<file path="src/rtl/mod10_mon_pkg.sv">
// Shared types and helpers for the decade counter monitor.
// Optional build macro consumed by the top: MOD10_MON_STICKY_ERR_EN.
package mod10_mon_pkg;

   localparam int unsigned MOD_DEFAULT = 10;
   localparam int unsigned NM_W        = 16;

   typedef enum logic [1:0] {
      HUNT   = 2'd0,
      LOCKED = 2'd1,
      FAULT  = 2'd2
   } state_t;

   // Successor of value in a modulo-mod sequence; wraps mod-1 back to zero.
   function automatic logic [NM_W-1:0] next_mod(input logic [NM_W-1:0] value,
                                                input logic [NM_W-1:0] mod);
      logic [NM_W-1:0] res;
      res = value + NM_W'(1);
      if (value == mod - NM_W'(1)) begin
         res = '0;
      end
      return res;
   endfunction

endpackage

</file>
<file path="src/rtl/sat_counter.sv">
// Saturating up-counter with synchronous active-low clear.
module sat_counter #(
   parameter int unsigned W = 8
) (
   input  logic         clk,
   input  logic         clr_n,
   input  logic         inc,
   output logic [W-1:0] count
);

   always_ff @(posedge clk) begin
      if (!clr_n) begin
         count <= '0;
      end else if (inc && (count != {W{1'b1}})) begin
         count <= count + W'(1);
      end
   end

endmodule

</file>
<file path="src/rtl/mod_10_count_monitor.sv">
// Receive-side checker for a decade counter bus: lock tracking, error and wrap reporting.
// Build option: define MOD10_MON_STICKY_ERR_EN to make err a level held until reset.
module mod_10_count_monitor
   import mod10_mon_pkg::*;
#(
   parameter int unsigned MOD      = MOD_DEFAULT,
   parameter int unsigned CNT_W    = 4,
   parameter int unsigned LOCK_LEN = 3,
   parameter int unsigned ERR_W    = 8,
   parameter int unsigned DEC_W    = 8
) (
   input  logic             clk,
   input  logic             rst,
   input  logic             enable,
   input  logic [CNT_W-1:0] count_in,
   output logic             locked,
   output logic             err,
   output logic [ERR_W-1:0] err_count,
   output logic             wrap,
   output logic [DEC_W-1:0] decade_count
);

   localparam int unsigned MC_W = 4;

   state_t           state;
   state_t           state_nxt;
   logic [MC_W-1:0]  match_cnt;
   logic [MC_W-1:0]  match_cnt_nxt;
   logic [CNT_W-1:0] prev;
   logic             en_d;
   logic [CNT_W-1:0] exp_c;
   logic             legal_c;
   logic             match_c;
   logic             err_c;
   logic             wrap_c;

   // Expected sample models the counter's one-clock update latency.
   always_comb begin
      exp_c = prev;
      if (en_d) begin
         exp_c = CNT_W'(next_mod(NM_W'(prev), NM_W'(MOD)));
      end
   end

   assign legal_c = ({1'b0, count_in} < (CNT_W+1)'(MOD));
   assign match_c = legal_c && (count_in == exp_c);

   // State register.
   always_ff @(posedge clk) begin
      if (!rst) begin
         state     <= HUNT;
         match_cnt <= '0;
      end else begin
         state     <= state_nxt;
         match_cnt <= match_cnt_nxt;
      end
   end

   // Next-state and event decode; a mismatch suppresses any wrap on the same sample.
   always_comb begin
      state_nxt     = state;
      match_cnt_nxt = match_cnt;
      err_c         = 1'b0;
      wrap_c        = 1'b0;
      case (state)
         HUNT: begin
            if (match_c) begin
               if (match_cnt == MC_W'(LOCK_LEN - 1)) begin
                  state_nxt     = LOCKED;
                  match_cnt_nxt = '0;
               end else begin
                  match_cnt_nxt = match_cnt + MC_W'(1);
               end
            end else begin
               match_cnt_nxt = '0;
            end
         end
         LOCKED: begin
            if (!match_c) begin
               state_nxt = FAULT;
               err_c     = 1'b1;
            end else if (en_d && (prev == CNT_W'(MOD - 1)) && (count_in == '0)) begin
               wrap_c = 1'b1;
            end
         end
         FAULT: begin
            state_nxt     = HUNT;
            match_cnt_nxt = '0;
         end
         default: begin
            state_nxt     = HUNT;
            match_cnt_nxt = '0;
         end
      endcase
   end

   // Sample history and registered status outputs.
   always_ff @(posedge clk) begin
      if (!rst) begin
         prev         <= '0;
         en_d         <= 1'b0;
         locked       <= 1'b0;
         err          <= 1'b0;
         wrap         <= 1'b0;
         decade_count <= '0;
      end else begin
         prev   <= count_in;
         en_d   <= enable;
         locked <= (state_nxt == LOCKED);
         wrap   <= wrap_c;
`ifdef MOD10_MON_STICKY_ERR_EN
         err    <= err | err_c;
`else
         err    <= err_c;
`endif
         if (wrap_c) begin
            decade_count <= decade_count + DEC_W'(1);
         end
      end
   end

   sat_counter #(
      .W (ERR_W)
   ) u_err_cnt (
      .clk   (clk),
      .clr_n (rst),
      .inc   (err_c),
      .count (err_count)
   );

endmodule

</file>
<file path="config.mk">
export PLATFORM = asap7
export DESIGN_NAME = mod_10_count_monitor
export DESIGN_NICKNAME = d
export VERILOG_FILES = /design/src/rtl/mod10_mon_pkg.sv /design/src/rtl/sat_counter.sv /design/src/rtl/mod_10_count_monitor.sv
export SDC_FILE = /design/constraint.sdc
export NUM_CORES = 1
export LEC_CHECK = 0
export BUFFER_PORTS_ARGS = -buffer_cell BUFx2_ASAP7_75t_R
export CORE_UTILIZATION = 60
export CORNER = WC
export DETAILED_ROUTE_END_ITERATION = 16
export GPL_TIMING_DRIVEN = 0
export PLACE_DENSITY = 0.95
export SYNTH_ARGS = -nofsm -noshare
export SYNTH_HDL_FRONTEND = slang
export SYNTH_SLANG_ARGS = --single-unit
</file>
<file path="constraint.sdc">
# times in ps, capacitances in fF
create_clock -name clk -period 876 [get_ports clk]
set_input_delay 87.6 -clock clk [delete_from_list [all_inputs] [get_ports clk]]
set_output_delay 87.6 -clock clk [all_outputs]
set_load 3 [all_outputs]
</file>
<file path="asap7_excerpts/config.mk">
# From asap7/config.mk (excerpt)
# A value set with ?= is a default, which the design's own settings replace.
export DONT_USE_CELLS          = *x1p*_ASAP7* *xp*_ASAP7*
export DONT_USE_CELLS          += SDF* ICG*
export IO_PLACER_H             ?= M4
export IO_PLACER_V             ?= M5
export MIN_ROUTING_LAYER       ?= M2
export MIN_CLK_ROUTING_LAYER   ?= M4
export MAX_ROUTING_LAYER       ?= M7
</file>
<file path="asap7_excerpts/tech.lef">
# From asap7/lef/asap7_tech_1x_201209.lef (excerpt)
LAYER M2
  TYPE ROUTING ;
  DIRECTION HORIZONTAL ;
  WIDTH 0.018 ;
  PITCH 0.045 0.036 ;
END M2
LAYER M3
  TYPE ROUTING ;
  DIRECTION VERTICAL ;
  PITCH 0.036 ;
  WIDTH 0.018 ;
END M3
LAYER M4
  TYPE ROUTING ;
  DIRECTION HORIZONTAL ;
  PITCH 0.048 ;
  WIDTH 0.024 ;
END M4
LAYER M5
  TYPE ROUTING ;
  DIRECTION VERTICAL ;
  PITCH 0.048 ;
  WIDTH 0.024 ;
END M5
LAYER M6
  TYPE ROUTING ;
  DIRECTION HORIZONTAL ;
  PITCH 0.064 ;
  WIDTH 0.032 ;
END M6
LAYER M7
  TYPE ROUTING ;
  DIRECTION VERTICAL ;
  PITCH 0.064 ;
  WIDTH 0.032 ;
  TYPE ROUTING ;
  DIRECTION VERTICAL ;
END M7
# From asap7/lef/asap7sc7p5t_28_R_1x_220121a.lef (excerpt)
SITE asap7sc7p5t
  CLASS CORE ;
  SIZE 0.054 BY 0.270 ;
END asap7sc7p5t
</file>
<file path="asap7_excerpts/setRC.tcl">
# From asap7/setRC.tcl (excerpt)
# Resistance in kohm and capacitance in fF, per um of wire. Final timing uses extracted values instead.
set_layer_rc -layer M2 -resistance 4.62311E-02 -capacitance 1.84542E-01
set_layer_rc -layer M3 -resistance 3.63251E-02 -capacitance 1.53955E-01
set_layer_rc -layer M4 -resistance 2.03083E-02 -capacitance 1.89434E-01
set_layer_rc -layer M5 -resistance 1.93005E-02 -capacitance 1.71593E-01
set_layer_rc -layer M6 -resistance 1.18619E-02 -capacitance 1.76146E-01
set_layer_rc -layer M7 -resistance 1.25311E-02 -capacitance 1.47030E-01
set_wire_rc -signal -resistance 3.23151E-02 -capacitance 1.73323E-01
set_wire_rc -clock -resistance 5.13971E-02 -capacitance 1.44549E-01
</file>
<file path="asap7_excerpts/cells.lib">
/* Parts of the Liberty data used for synthesis and timing (excerpt, values as in the source).
   Cells: for some kinds of gate, the type with the most total area after synthesis (run 1). It also
   covers part of the worst setup path after synthesis (run 1). Delay tables are given for some arcs
   of that path, cut to the rows and columns near its slews and loads. All files have the units and
   conditions of the first. Other cells, attributes and tables are omitted. */
/* asap7/lib/NLDM/asap7sc7p5t_AO_RVT_SS_nldm_211120.lib.gz */
library (asap7sc7p5t_AO_RVT_SS_nldm_211120) {
  delay_model : table_lookup;
  capacitive_load_unit (1,ff);
  leakage_power_unit : "1pW";
  time_unit : "1ps";
  voltage_unit : "1V";
  input_threshold_pct_fall : 50;
  input_threshold_pct_rise : 50;
  nom_temperature : 100;
  nom_voltage : 0.63;
  output_threshold_pct_fall : 50;
  output_threshold_pct_rise : 50;
  slew_lower_threshold_pct_fall : 10;
  slew_lower_threshold_pct_rise : 10;
  slew_upper_threshold_pct_fall : 90;
  slew_upper_threshold_pct_rise : 90;
  operating_conditions (PVT_0P63V_100C) {
    process : 1;
    temperature : 100;
    voltage : 0.63;
  }
  lu_table_template (delay_template_7x7_x1) {
    variable_1 : input_net_transition;
    variable_2 : total_output_net_capacitance;
  }
  cell (AO21x1_ASAP7_75t_R) {
    area : 0.08748;
    pin (Y) {
      direction : output;
      function : "(A1 * A2) + (B)";
      timing () {
        related_pin : "A2";
        timing_sense : positive_unate;
        timing_type : combinational;
        cell_fall (delay_template_7x7_x1) {
          index_1 ("10, 20, 40");
          index_2 ("0.72, 1.44, 2.88");
          values ( \
            "29.8134, 34.3991, 42.2846", \
            "32.7014, 37.2763, 45.1823", \
            "38.4522, 42.9665, 50.8931" \
          );
        }
      }
    }
    pin (A1) {
      direction : input;
      capacitance : 0.514506;
    }
    pin (A2) {
      direction : input;
      capacitance : 0.528252;
    }
    pin (B) {
      direction : input;
      capacitance : 0.529141;
    }
  }
  cell (AO21x2_ASAP7_75t_R) {
    area : 0.10206;
    pin (Y) {
      direction : output;
      function : "(A1 * A2) + (B)";
      timing () {
        related_pin : "A1";
        timing_sense : positive_unate;
        timing_type : combinational;
        cell_fall (delay_template_7x7_x1) {
          index_1 ("10, 20, 40");
          index_2 ("1.44, 2.88");
          values ( \
            "38.3347, 43.5485", \
            "40.9949, 46.3296", \
            "47.3622, 52.8475" \
          );
        }
      }
    }
    pin (A1) {
      direction : input;
      capacitance : 0.514953;
    }
    pin (A2) {
      direction : input;
      capacitance : 0.529686;
    }
    pin (B) {
      direction : input;
      capacitance : 0.530288;
    }
  }
}
/* asap7/lib/NLDM/asap7sc7p5t_INVBUF_RVT_SS_nldm_220122.lib.gz */
library (asap7sc7p5t_INVBUF_RVT_SS_nldm_211120) {
  lu_table_template (delay_template_7x7_x1) {
    variable_1 : input_net_transition;
    variable_2 : total_output_net_capacitance;
  }
  cell (BUFx6f_ASAP7_75t_R) {
    area : 0.1458;
    pin (Y) {
      direction : output;
      function : "A";
      timing () {
        related_pin : "A";
        timing_sense : positive_unate;
        timing_type : combinational;
        cell_fall (delay_template_7x7_x1) {
          index_1 ("10, 20, 40, 80");
          index_2 ("2.88, 5.76");
          values ( \
            "25.3251, 28.6431", \
            "28.8082, 32.1925", \
            "35.6888, 39.0962", \
            "45.8207, 49.4843" \
          );
        }
      }
    }
    pin (A) {
      direction : input;
      capacitance : 1.11924;
    }
  }
  cell (INVx1_ASAP7_75t_R) {
    area : 0.04374;
    leakage_power () {
      value : 707.158;
    }
    pin (Y) {
      direction : output;
      function : "!A";
    }
    pin (A) {
      direction : input;
      capacitance : 0.578766;
    }
  }
}
/* asap7/lib/NLDM/asap7sc7p5t_OA_RVT_SS_nldm_211120.lib.gz */
library (asap7sc7p5t_OA_RVT_SS_nldm_211120) {
  lu_table_template (delay_template_7x7_x1) {
    variable_1 : input_net_transition;
    variable_2 : total_output_net_capacitance;
  }
  cell (OA211x2_ASAP7_75t_R) {
    area : 0.11664;
    pin (Y) {
      direction : output;
      function : "(A1 * B * C) + (A2 * B * C)";
      timing () {
        related_pin : "A2";
        timing_sense : positive_unate;
        timing_type : combinational;
        cell_fall (delay_template_7x7_x1) {
          index_1 ("20, 40");
          index_2 ("1.44, 2.88");
          values ( \
            "52.4528, 58.554", \
            "58.2497, 64.3504" \
          );
        }
      }
    }
    pin (A1) {
      direction : input;
      capacitance : 0.452518;
    }
    pin (A2) {
      direction : input;
      capacitance : 0.481403;
    }
    pin (B) {
      direction : input;
      capacitance : 0.364942;
    }
    pin (C) {
      direction : input;
      capacitance : 0.375156;
    }
  }
}
/* asap7/lib/NLDM/asap7sc7p5t_SEQ_RVT_SS_nldm_220123.lib */
library (asap7sc7p5t_SEQ_RVT_SS_nldm_220123) {
  lu_table_template (delay_template_7x7) {
    variable_1 : input_net_transition;
    variable_2 : total_output_net_capacitance;
  }
  cell (DFFHQNx1_ASAP7_75t_R) {
    area : 0.2916;
    leakage_power () {
      value : 3148.24;
    }
    pin (QN) {
      direction : output;
      function : "IQN";
      timing () {
        related_pin : "CLK";
        timing_sense : non_unate;
        timing_type : rising_edge;
        cell_rise (delay_template_7x7) {
          index_1 ("5, 10");
          index_2 ("1.44, 2.88, 5.76");
          values ( \
            "76.5347, 89.0468, 110.158", \
            "78.3365, 90.8545, 111.962" \
          );
        }
      }
    }
    pin (CLK) {
      direction : input;
      capacitance : 0.446638;
    }
    pin (D) {
      direction : input;
      capacitance : 0.524726;
    }
    ff (IQN,IQNN) {
      clocked_on : "CLK";
      next_state : "!D";
    }
  }
}
/* asap7/lib/NLDM/asap7sc7p5t_SIMPLE_RVT_SS_nldm_211120.lib.gz */
library (asap7sc7p5t_SIMPLE_RVT_SS_nldm_211120) {
  lu_table_template (delay_template_7x7_x1) {
    variable_1 : input_net_transition;
    variable_2 : total_output_net_capacitance;
  }
  cell (AND2x2_ASAP7_75t_R) {
    area : 0.08748;
    leakage_power () {
      value : 2258.46;
    }
    pin (Y) {
      direction : output;
      function : "(A * B)";
    }
    pin (A) {
      direction : input;
      capacitance : 0.447496;
    }
    pin (B) {
      direction : input;
      capacitance : 0.490388;
    }
  }
  cell (NOR2x1_ASAP7_75t_R) {
    area : 0.08748;
    pin (Y) {
      direction : output;
      function : "(!A * !B)";
      timing () {
        related_pin : "B";
        timing_sense : negative_unate;
        timing_type : combinational;
        cell_fall (delay_template_7x7_x1) {
          index_1 ("40, 80, 160");
          index_2 ("1.44, 2.88");
          values ( \
            "25.8017, 33.9297", \
            "35.2207, 46.3748", \
            "48.4326, 64.1508" \
          );
        }
      }
    }
    pin (A) {
      direction : input;
      capacitance : 0.940205;
    }
    pin (B) {
      direction : input;
      capacitance : 0.955654;
    }
  }
  cell (OR3x1_ASAP7_75t_R) {
    area : 0.08748;
    pin (Y) {
      direction : output;
      function : "(A) + (B) + (C)";
      timing () {
        related_pin : "B";
        timing_sense : positive_unate;
        timing_type : combinational;
        cell_fall (delay_template_7x7_x1) {
          index_1 ("20, 40, 80");
          index_2 ("0.72, 1.44, 2.88");
          values ( \
            "45.6194, 51.1394, 60.1678", \
            "49.9718, 55.5064, 64.4964", \
            "57.4705, 63.2275, 72.5394" \
          );
        }
      }
    }
    pin (A) {
      direction : input;
      capacitance : 0.549179;
    }
    pin (B) {
      direction : input;
      capacitance : 0.510903;
    }
    pin (C) {
      direction : input;
      capacitance : 0.511424;
    }
  }
}
</file>
After elaboration in Yosys (flattened, before gate mapping)
Index checks and enable logic that the tools add are counted.
Widths: inputs -> output; s select.
{ "word_totals": {"ff_bits": 30, "input_bits": 7, "out_inout_bits": 19, "elab_cells": 40} }
{ "op_classes": {"addsub": 4, "order_cmp": 1, "n_eq_ne": 6, "muxes": 14, "reduce_logical": 6} }
{ "op_table": {"columns": ["operator", "count"], "rows": [
  ["$add 8x1->8 const B", 2],
  ["$mux 4", 4],
  ["$add 4x1->4 const B", 2],
  ["$ne 8x8->1 const B", 1],
  ["$pmux 4 s2", 1],
  ["$mux 2", 3],
  ["$mux 1", 5],
  ["$eq 2x1->1 const B", 2],
  ["$eq 4x2->1 const B", 1],
  ["$eq 4x4->1", 1],
  ["$eq 4x4->1 const B", 1],
  ["$logic_and 1x1->1", 4],
  ["$logic_not 4->1", 1],
  ["$lt 4x4->1 const B", 1],
  ["$pmux 2 s2", 1],
  ["$logic_not 2->1", 1]
]} }

Longest topological paths before layout
Gate-level depths: netlist (run 1).
{ "depth": {"word_depth": 8, "mapped_depth": 9, "depth_no_buf": 7} }

Hierarchy
A second synthesis (run 1) with hierarchy kept.
{ "unflattened": {"cells_unflattened": 171, "hier_area_um2": 21.491} }
{ "modules_own_cells": {"columns": ["mod", "instances", "cells_each", "area_each_um2", "seq_area_each_um2"], "rows": [
  ["mod_10_count_monitor", 1, 124, 15.630, 5.832],
  ["sat_counter", 1, 47, 5.861, 2.333]
]} }

Worst setup path after synthesis (run 1)
Ideal clock, no wire load.
{ "synth_timing": {"path_kind": "register to register", "start": "register en_d", "end": "register u_err_cnt.count[3]", "setup_time_ps": 7.9, "t_arrival_ps": 475.4, "required_ps": 868.1, "slack_ps": 392.7, "path_stages_with_launch": 10, "path_buffers": 2, "synth_period_minus_slack_ps": 483.3, "path_cell_list": "DFFHQNx1 NOR2x1 OA211x2 OR3x1 AO21x2 OA211x2 BUFx6f AO21x1 OA211x2 BUFx6f"} }
{ "synth_between": {"elab_chain_cells": 6} }
{ "synth_rtl": {"columns": ["item", "line_no", "text"], "rows": [
  ["from (decl)", "mod_10_count_monitor.sv:30", "logic en_d;"],
  ["from (signal assigned)", "mod_10_count_monitor.sv:108", "en_d <= enable;"],
  ["$mux 4", "mod_10_count_monitor.sv:40", "if (en_d) begin"],
  ["$eq 4x4->1", "mod_10_count_monitor.sv:46", "assign match_c = legal_c && (count_in == exp_c);"],
  ["$logic_and 1x1->1", "mod_10_count_monitor.sv:46", null],
  ["$mux 1", "mod_10_count_monitor.sv:79", "if (!match_c) begin"],
  ["$mux 1", "mod_10_count_monitor.sv:65", "case (state)"],
  ["$logic_and 1x1->1", "sat_counter.sv:14", "end else if (inc && (count != {W{1'b1}})) begin"],
  ["to (signal assigned)", "sat_counter.sv:15", "count <= count + W'(1);"],
  ["to (decl)", "sat_counter.sv:8", "output logic [W-1:0] count"]
]} }
Every way passes these cells.
A chain may end at the register's enable or synchronous reset.

Final worst setup path (run 1)
{ "layout_timing": {"start": "register prev[0]", "end": "register u_err_cnt.count[3]"} }
{ "layout_between": {"elab_chain_cells": 8, "elab_cells_between_ends": 9, "cone_classes": "add/sub (1); eq/ne (2); mux (4); reduce/logical (2)"} }
{ "layout_rtl": {"columns": ["item", "line_no", "text"], "rows": [
  ["from (decl)", "mod_10_count_monitor.sv:29", "logic [CNT_W-1:0] prev;"],
  ["from (signal assigned)", "mod_10_count_monitor.sv:107", "prev <= count_in;"],
  ["$add 4x1->4 / $eq 4x4->1 (equally long branches)", "mod10_mon_pkg.sv:18, mod10_mon_pkg.sv:19", null],
  ["$mux 4", "mod10_mon_pkg.sv:19", "if (value == mod - NM_W'(1)) begin"],
  ["$mux 4 *", "mod_10_count_monitor.sv:40", null],
  ["$eq 4x4->1 *", "mod_10_count_monitor.sv:46", null],
  ["$logic_and 1x1->1 *", "mod_10_count_monitor.sv:46", null],
  ["$mux 1 *", "mod_10_count_monitor.sv:79", null],
  ["$mux 1 *", "mod_10_count_monitor.sv:65", null],
  ["$logic_and 1x1->1 *", "sat_counter.sv:14", null]
]} }
Every way passes the cells marked *; elsewhere a longest branch is shown, timed or not.

Use of the excerpt's cells after synthesis (run 1)
{ "synth_cells_by_type": {"columns": ["lib_cell", "count", "area_um2"], "rows": [
  ["DFFHQNx1", 28, 8.165],
  ["INVx1", 27, 1.181],
  ["AND2x2", 13, 1.137],
  ["OR3x1", 13, 1.137],
  ["OA211x2", 8, 0.933],
  ["NOR2x1", 9, 0.787],
  ["BUFx6f", 3, 0.437],
  ["AO21x1", 3, 0.262],
  ["AO21x2", 1, 0.102],
  ["types not in the excerpt (18)", 66, 7.261],
  ["all cells", 171, 21.403]
]} }

Slew, load and delay along the worst setup path after synthesis (run 1)
Ideal clock, no wire load.
{ "synth_path_start": {"path_kind": "register to register", "launch_clk_at_ps": 0.0} }
{ "synth_arcs": {"columns": ["lib_cell", "arc", "edge_in_out", "input_transition_ps", "load_fF", "arc_delay_ps", "out_arrival_ps"], "rows": [
  ["DFFHQNx1", "CLK to QN", "rise to rise", 0.0, 3.84, 94.3, 94.3],
  ["NOR2x1", "B to Y", "rise to fall", 71.6, 1.84, 36.2, 130.4],
  ["OA211x2", "B to Y", "fall to fall", 38.4, 1.53, 64.4, 194.8],
  ["OR3x1", "B to Y", "fall to fall", 25.1, 0.51, 45.1, 240.0],
  ["AO21x2", "A1 to Y", "fall to fall", 16.8, 2.31, 43.3, 283.3],
  ["OA211x2", "A2 to Y", "fall to fall", 22.2, 1.12, 51.7, 335.0],
  ["BUFx6f", "A to Y", "fall to fall", 22.9, 3.78, 30.9, 365.9],
  ["AO21x1", "A2 to Y", "fall to fall", 13.9, 0.36, 28.6, 394.5],
  ["OA211x2", "B to Y", "fall to fall", 12.7, 1.12, 53.8, 448.3],
  ["BUFx6f", "A to Y", "fall to fall", 22.9, 0.52, 27.0, 475.4]
]} }
{ "synth_path_end": {"t_arrival_ps": 475.4, "required_ps": 868.1, "slack_ps": 392.7} }

==> impl_metrics.yaml, run 1 <==
finish:
  n_fill_cell: 183
  stdcell_count: 242
  stdcell_area_um2: 24.74
  drive_gt1_frac: 0.3850
  antenna_cells: 0
  final_common_cell: "BUFx2"
  mostFrequentLayoutCells: "BUFx2, DFFHQNx1, INVx1"
  num-nets-final: 208
  area_growth_pct: 15.60
floorplanning:
  core_um2: 33.68
  initial_core_util: 0.6355
  fp.dieW_um: 7.972
  ios: 26
  die_h_um: 7.972
  row_count: 21
  dieArea_um2: 63.55
synthesis:
  synth_compound_area_frac: 0.1785
  post_synth_xor_area_fraction: 0.06880
  synthesis.nets: 178
  synth-simple-area-share: 0.2786
  yosysSeqAreaShare: 0.3815
  ys_types: 27
  syn_area_um2: 21.40
  yosys_warnings: 1
  synthAdderAreaFrac: 0
  synth.avg_cell_area_um2: 0.1252
  ys_ff_latch: 28
  synth_cells: 171
  synth_comb_area_leader: "simple AND/OR/NAND/NOR gates"
global_routing:
  grt_start_max_net_pins: 17
  grt_pass1_vias: 1496
  grt_pass1_wl_um: 609
  grt_usage: 0.07737
  grt_overflow: 0
detailed_routing:
  drtAntennaViolNets: 0
  vias_per_cell: 6.417
  wirelength_um: 369
  first_pass_iters: 4
  wl_per_cell_um: 1.525
  drc: 0
  vias: 1553
  drtIter0Drc: 22
timing:
  tns_ps: 0
  setup_viol: 0
  finalMaxSlewViolations: 0
  rsz0062_at_grt: "no"
  finClkSkew_ps: 8.685
  relSlewSlack: 0.6771
  hold_violations: 0
  fin_crit_ps: 519.3
  fin_crit_sh: 0.5928
  fmax_ghz: 1.926
  worst-slew-pin-transition_ps: 103.3
clock_tree:
  cts_setup_buffers: 0
  worstSkewPairLatency_ps: 80
  ctsResizeCount: 0
  cts.path.max_buffers: 2
  cts_buffers: 3
  cts_tree: "done"
  htree_levels: 1
  hold_buffers: 0
  cts.sinks: 28
  clkTransAtPathRegs_ps: 77
  clockRootBuffer: "BUFx2"
worst_setup_path:
  end_kind: "register"
  cp_max_fo: 6
  worstPathRequired_ps: 962
  rrSetupSlack_ps: 357
  critPathKind: "register to register"
  critPathLaunchType: "register"
  worstPathArrival_ps: 605
place:
  io_buffers: 25
  hpwl_um: 293
  place_area_um2: 24.45
  place_congestion: 0.5145
  place_inst: 238
power:
  p_leak_nw: 345.1
  peakVddDrop_v: 0.0006324
  cellPowerDensity_nw_per_um2: 1901
flow_run:
  maxCapViolCount: 0
status:
  status: "finished, final reports clean"
worst_hold_path:
  hold_path.class: "input port to register"
## synth_stat cells (all sizes together)
master  count  area share
OR3        13       0.053
AND2       13       0.053
OR5         2       0.011
OAI21       9       0.049
OA211       8       0.044
AND5        1      0.0054
AOI21       2       0.011
OR2         1      0.0041
INV        28       0.058
BUF         7       0.035
AND4        4       0.019
AND3       10       0.041
OR4         8       0.039
NOR2        9       0.037
AOI211      1      0.0082
XNOR2       9       0.069
DFFHQN     28        0.38
AO21        4       0.017
NAND2       4       0.016
OA21        9       0.043
AO221       1      0.0068
## state kept, by name, indices dropped and copies added, names as in the netlist
register,count
prev,4
u_err_cnt.count,8
match_cnt,4
decade_count,8
wrap,1
en_d,1
state,2
## cells by family after synthesis
group,Yosys count
and+or+nand+nor,65
buffers and inverters,35
AOI/OAI and AO/OA,34
DFF,28
xor gates and xnor gates,9
## stage by stage
step | total power, mW | setup slack, ps | util | hold WS [ps]
3_5_place_dp | 0.03569 | 368.7 | 0.7260 | 105.2
4_1_cts | 0.04689 | 359.3 | 0.7346 | 24.24
3_3_place_gp | 0.03556 | 374.7 | 0.7260 | 102.3
6_report | 0.04703 | 356.7 | 0.7346 | 23.17
2_1_floorplan | 0.03461 | 392.7 | - | 97.23
5_1_grt | 0.04799 | 345.3 | 0.7346 | 18.85
## path summary, 6_finish.rpt
path	from	endpoint	cells after the start
setup / recovery	prev[0]	u_err_cnt.count[3]	9
hold / removal	enable	en_d	2
setup reg to reg	prev[0]	u_err_cnt.count[3]	9
hold reg to reg	decade_count[7]	decade_count[7]	2
## power by group
group          internal (mW)  leakage [nW]  switching (mW)  total (mW)
clock network        0.00323          3.89         0.00929      0.0125
logic                0.00190           269         0.00195     0.00412
registers             0.0298          71.9        0.000489      0.0304
total                 0.0350           345          0.0117      0.0470
## routing by layer
metal / wire length (um) / share of wire / vias up / track usage
M7: 0 / 0 / - / 0
M6: 0 / 0 / 0 / 0
M5: 19 / 0.051 / 0 / 0.03376
M4: 37 / 0.10 / 18 / 0.02937
M3: 180 / 0.49 / 101 / 0.1561
M2: 131 / 0.36 / 800 / 0.1615
M1: - / - / 634 / -
## cell type report
cell class | count | area [um^2] | share of cell area
Multi-Input combinational cell | 108 | 11.26 | 0.4549
Sequential cell | 28 | 8.165 | 0.3300
Timing Repair Buffer | 25 | 1.823 | 0.07366
Inverter | 28 | 1.239 | 0.05009
Tap cell | 42 | 1.225 | 0.04950
Buffer | 7 | 0.7436 | 0.03005
Clock buffer | 3 | 0.2187 | 0.008839
Clock inverter | 1 | 0.07290 | 0.002946
## worst max-delay path: stages, from the launching register on
cell and delay, ps:
DFFHQNx1 120, NOR2x1 44, OA211x2 67, OR3x1 45, AO21x2 46, OA211x2 53
BUFx6f 32, AO21x1 31, OA211x2 56, BUFx6f 28
No activity file was read; power rests on OpenSTA's default activity.
==> run 2: changes to the inputs <==
--- a/config.mk
+++ b/config.mk
@@ -6,11 +6,11 @@
 export NUM_CORES = 1
 export LEC_CHECK = 0
 export BUFFER_PORTS_ARGS = -buffer_cell BUFx2_ASAP7_75t_R
-export CORE_UTILIZATION = 60
+export CORE_UTILIZATION = 51
 export CORNER = WC
 export DETAILED_ROUTE_END_ITERATION = 16
 export GPL_TIMING_DRIVEN = 0
-export PLACE_DENSITY = 0.95
+export PLACE_DENSITY = 0.88
 export SYNTH_ARGS = -nofsm -noshare
 export SYNTH_HDL_FRONTEND = slang
 export SYNTH_SLANG_ARGS = --single-unit
==> constraint.sdc (replaced) <==
# times in ps, capacitances in fF
create_clock -name clk -period 450 [get_ports clk]
set_input_delay 45 -clock clk [delete_from_list [all_inputs] [get_ports clk]]
set_output_delay 45 -clock clk [all_outputs]
set_load 3 [all_outputs]
==> run 2 against run 1 <==
Effect of this change:
- fmax rose by 6.9%
- largest cell class unchanged
- final cell count grew 7.0%
- utilization down 8.5 points
- non-clock buffer count increased by 13
- the flow now finishes with violations (negative setup slack)
- critical path type unchanged
==> impl_metrics.yaml, run 2 (synthesis gave the netlist of run 1 again) <==
finish:
  stdcell_area_um2: 25.94
  num-nets-final: 221
  multi_input_area_um2: 11.37
  drive_gt1_frac: 0.4366
  fin_util: 0.6500
  area_growth_pct: 21.19
  stdcell_count: 259
  regArea_um2: 8.165
  antenna_cells: 0
  top_regs: "decade_count x8, u_err_cnt.count x8"
  n_fill_cell: 203
  final_common_cell: "BUFx2"
  mostFrequentLayoutCells: "BUFx2, DFFHQNx1, INVx1"
place:
  io_buffers: 25
  hpwl_um: 265.4
  place_area_um2: 24.58
  place_ws_ps: -51.19
  place_congestion: 0.4883
  place_inst: 242
clock_tree:
  clkTransAtPathRegs_ps: 74
  cts.sinks: 28
  cts_tree: "done"
  cts.path.max_buffers: 2
  cts_buffers: 3
  worstSkewPairLatency_ps: 77
  clockRootBuffer: "BUFx2"
  htree_levels: 1
detailed_routing:
  drtIter0Drc: 36
  drc: 0
  wirelength_um: 359
  drtAntennaViolNets: 0
  vias_per_cell: 6.224
  wl_per_cell_um: 1.386
  vias: 1612
  first_pass_iters: 2
timing:
  fin_crit_sh: 1.079
  finClkSkew_ps: 7.824
  relSlewSlack: 0.7257
  finalMaxSlewViolations: 0
  fmax_ghz: 2.059
  hold_ws_ps: 8.810
  setup_viol: 10
  worst-slew-pin-transition_ps: 87.76
  hold_violations: 0
  tns_ps: -130.5
  rsz0062_at_grt: "yes"
  fin_crit_ps: 485.6
  setup_slack_ps: -35.60
worst_setup_path:
  critPathLaunchType: "register"
  path_depth: 8
  cp_common_cell: "OA211x2"
  slowest_delay_ps: 121
  worstPathRequired_ps: 541
  cp_max_fo: 5
  cp_num_buf_inv: 1
  critPathKind: "register to register"
  end_kind: "register"
  worstPathCellList: "XNOR2x1, XNOR2x2, OR3x1, AO21x2, OA211x2, AO21x1, OA211x2, BUFx6f"
  rr_startpoint: "en_d"
  rrSetupSlack_ps: -36
  path_delay_family: "compound AO/OA/AOI/OAI gates"
  reg2regPathDepth: 8
  crit_end: "u_err_cnt.count[1]"
  reg2reg_to: "u_err_cnt.count[1]"
  worstPathArrival_ps: 576
  cp_slowest_cell: "DFFHQNx1"
  cp-startpoint: "en_d"
floorplanning:
  dieArea_um2: 71.88
  row_count: 23
  die_h_um: 8.478
  ios: 26
  core_um2: 39.91
  initial_core_util: 0.5363
  fp.dieW_um: 8.478
global_routing:
  grt_usage: 0.06503
  grt_start_max_net_pins: 17
  grt_pass1_vias: 1550
  grt_overflow: 0
  grt_pass1_wl_um: 603
status:
  violations: "negative setup slack"
  status: "finished with violations"
power:
  p_leak_nw: 364.6
  switching_share: 0.2442
  switching_power_mw: 0.02239
  finalPower_mw: 0.09168
  p_seq_frac: 0.644
  peakVddDrop_v: 0.001590
  cellPowerDensity_nw_per_um2: 3535
  power.share.clock: 0.257
  intPower_mw: 0.06893
  power_frac_comb: 0.099
worst_hold_path:
  hold_path.class: "input port to register"
flow_run:
  maxCapViolCount: 0
## run 2: changes by cell type in the layout (fill, tap and decap cells not counted), sizes merged
cell and change:
BUF +13
## run 2: how the worst min path moves through the flow
stage | depth (start not counted) | startpoint | endpoint
after floorplan | 1 | enable | en_d
after global placement | 2 | enable | en_d
after detailed placement | 2 | enable | en_d
after CTS | 3 | enable | en_d
after global routing | 3 | enable | en_d
final | 3 | enable | en_d
## run 2: cell type report
cell class	instances	area share
sequential	28	0.3148
clock buffer	3	0.008432
tap	46	0.05171
multi-input combinational	108	0.4384
buffer	4	0.01518
timing repair buffer	41	0.1203
inverter	28	0.04834
clock inverter	1	0.002811
## run 2: what timing repair did
action | CTS | global route
hold endpoints to repair | 5 | 0
setup buffers | 8 | 3
hold buffers | 5 | 0
endpoints found under the setup margin | 15 | 16
resized for setup | 3 | 4
pin swaps | 16 | 10
## run 2: power groups by stage
stage          Combinational [mW]  Clock [mW]  Sequential (mW)
6_report                  0.00910      0.0236           0.0590
5_1_grt                   0.00955      0.0255           0.0592
4_1_cts                   0.00876      0.0239           0.0590
3_5_place_dp              0.00766           0           0.0614
3_3_place_gp              0.00763           0           0.0614
2_1_floorplan             0.00582           0           0.0613
## run 2: routing by layer
| layer | up-vias | track usage | wire length (um) |
|---|---|---|---|
| M7 | - | 0 | 0 |
| M6 | 0 | 0 | 0 |
| M5 | 0 | 0.02375 | 17 |
| M4 | 22 | 0.02025 | 26 |
| M3 | 73 | 0.1349 | 178 |
| M2 | 858 | 0.1372 | 136 |
| M1 | 659 | - | - |
## run 2: worst min-delay path, stage by stage
cell    delay (ps)
BUFx2           23
BUFx2           26
AND2x2          27
==> run 3: changes to the inputs <==
--- a/config.mk
+++ b/config.mk
@@ -6,11 +6,11 @@
 export NUM_CORES = 1
 export LEC_CHECK = 0
 export BUFFER_PORTS_ARGS = -buffer_cell BUFx2_ASAP7_75t_R
-export CORE_UTILIZATION = 51
+export CORE_UTILIZATION = 60
 export CORNER = WC
 export DETAILED_ROUTE_END_ITERATION = 16
 export GPL_TIMING_DRIVEN = 0
-export PLACE_DENSITY = 0.88
+export PLACE_DENSITY = 0.95
 export SYNTH_ARGS = -nofsm -noshare
 export SYNTH_HDL_FRONTEND = slang
 export SYNTH_SLANG_ARGS = --single-unit
==> constraint.sdc (replaced) <==
# times in ps, capacitances in fF
create_clock -name clk -period 620 [get_ports clk]
set_input_delay 62 -clock clk [delete_from_list [all_inputs] [get_ports clk]]
set_output_delay 62 -clock clk [all_outputs]
set_load 3 [all_outputs]
==> run 3 against run 2 <==
Effect of this change:
- the run now ends clean
- critical path depth up 1
- highest routed layer unchanged
- sequential share of layout area up 1.4 points
- largest cell class unchanged
- largest power group unchanged
- count of clock-buffer cells in the layout unchanged
==> impl_metrics.yaml, run 3 (synthesis gave the netlist of run 1 again) <==
power:
  finalPower_mw: 0.06639
  power_frac_comb: 0.087
  power.share.clock: 0.266
  p_leak_nw: 346.0
  switching_share: 0.2499
  peakVddDrop_v: 0.0008920
  switching_power_mw: 0.01659
  intPower_mw: 0.04945
  cellPowerDensity_nw_per_um2: 2675
  p_seq_frac: 0.646
finish:
  antenna_cells: 0
  n_fill_cell: 181
  top_regs: "decade_count x8, u_err_cnt.count x8"
  mostFrequentLayoutCells: "BUFx2, DFFHQNx1, INVx1"
  stdcell_count: 243
  area_growth_pct: 15.94
  final_common_cell: "BUFx2"
  num-nets-final: 209
  drive_gt1_frac: 0.3881
timing:
  hold_violations: 0
  tns_ps: 0
  relSlewSlack: 0.6771
  finalMaxSlewViolations: 0
  fmax_ghz: 1.924
  setup_slack_ps: 100.2
  setup_viol: 0
  finClkSkew_ps: 8.651
  hold_ws_ps: 6.877
  worst-slew-pin-transition_ps: 103.3
  fin_crit_ps: 519.8
  fin_crit_sh: 0.8383
  rsz0062_at_grt: "no"
clock_tree:
  cts_buffers: 3
  cts.path.max_buffers: 2
  cts_tree: "done"
  htree_levels: 1
  worstSkewPairLatency_ps: 80
  clkTransAtPathRegs_ps: 77
  cts.sinks: 28
  cts_setup_buffers: 0
  clockRootBuffer: "BUFx2"
detailed_routing:
  first_pass_iters: 4
  vias: 1559
  drtIter0Drc: 20
  wl_per_cell_um: 1.523
  vias_per_cell: 6.416
  drc: 0
  wirelength_um: 370
  drtAntennaViolNets: 0
floorplanning:
  fp.dieW_um: 7.972
  die_h_um: 7.972
  initial_core_util: 0.6355
  dieArea_um2: 63.55
  ios: 26
  row_count: 21
  core_um2: 33.68
global_routing:
  grt_usage: 0.07773
  grt_pass1_vias: 1501
  grt_overflow: 0
  grt_start_max_net_pins: 17
  grt_pass1_wl_um: 612
worst_setup_path:
  worstPathCellList: "NOR2x1, OA211x2, OR3x1, AO21x2, OA211x2, BUFx6f, AO21x1, OA211x2, BUFx6f"
  worstPathRequired_ps: 706
  worstPathArrival_ps: 606
  end_kind: "register"
  critPathKind: "register to register"
  slowest_delay_ps: 121
  cp_common_cell: "OA211x2"
  cp_max_fo: 6
  cp_slowest_cell: "DFFHQNx1"
  cp_num_buf_inv: 2
  critPathLaunchType: "register"
  path_delay_family: "compound AO/OA/AOI/OAI gates"
worst_hold_path:
  hold_path.class: "input port to register"
flow_run:
  maxCapViolCount: 0
place:
  place_congestion: 0.5145
  place_inst: 238
  place_ws_ps: 112.7
  io_buffers: 25
  hpwl_um: 293
status:
  status: "finished, final reports clean"
-- run 3: cell type report --
type | count | area (um^2) | area share
timing repair buffer | 26 | 1.895 | 0.07638
tap | 42 | 1.225 | 0.04935
sequential | 28 | 8.165 | 0.3290
buffer | 7 | 0.7436 | 0.02996
clock inverter | 1 | 0.07290 | 0.002938
multi-input combinational | 108 | 11.26 | 0.4536
inverter | 28 | 1.239 | 0.04994
clock buffer | 3 | 0.2187 | 0.008813
-- run 3: what timing repair did --
action                     in CTS  in global routing
hold buffers                    1                  0
hold endpoints to repair        1                  0
resized for setup               0                  0
setup endpoints to repair       0                  0
-- run 3: per-stage QoR --
stage | cell area (um^2) | util
after floorplan | 21.40 | -
after global placement | 24.45 | 0.7260
after detailed placement | 24.45 | 0.7260
after CTS | 24.82 | 0.7368
after global routing | 24.82 | 0.7368
final | 24.82 | 0.7368
-- run 3: worst paths after layout --
check	from	to	slack [ps]	cells after the start
setup / recovery	prev[0]	u_err_cnt.count[3]	100	9
hold / removal	count_in[2]	prev[2]	7	2
setup reg to reg	prev[0]	u_err_cnt.count[3]	100	9
hold reg to reg	decade_count[7]	decade_count[7]	104	2
-- run 3: power groups by stage --
stage | logic, mW | registers [mW] | clock network [mW]
after global routing | 0.00608 | 0.0430 | 0.0187
after floorplan | 0.00427 | 0.0445 | 0
after CTS | 0.00579 | 0.0429 | 0.0175
final | 0.00579 | 0.0429 | 0.0177
after global placement | 0.00553 | 0.0446 | 0
after detailed placement | 0.00568 | 0.0446 | 0
-- run 3: routing by layer --
layer	wire (um)	global-route usage
M2	132	0.1621
M3	182	0.1587
M4	37	0.03005
M5	17	0.03089
M6	0	0
M7	0	0
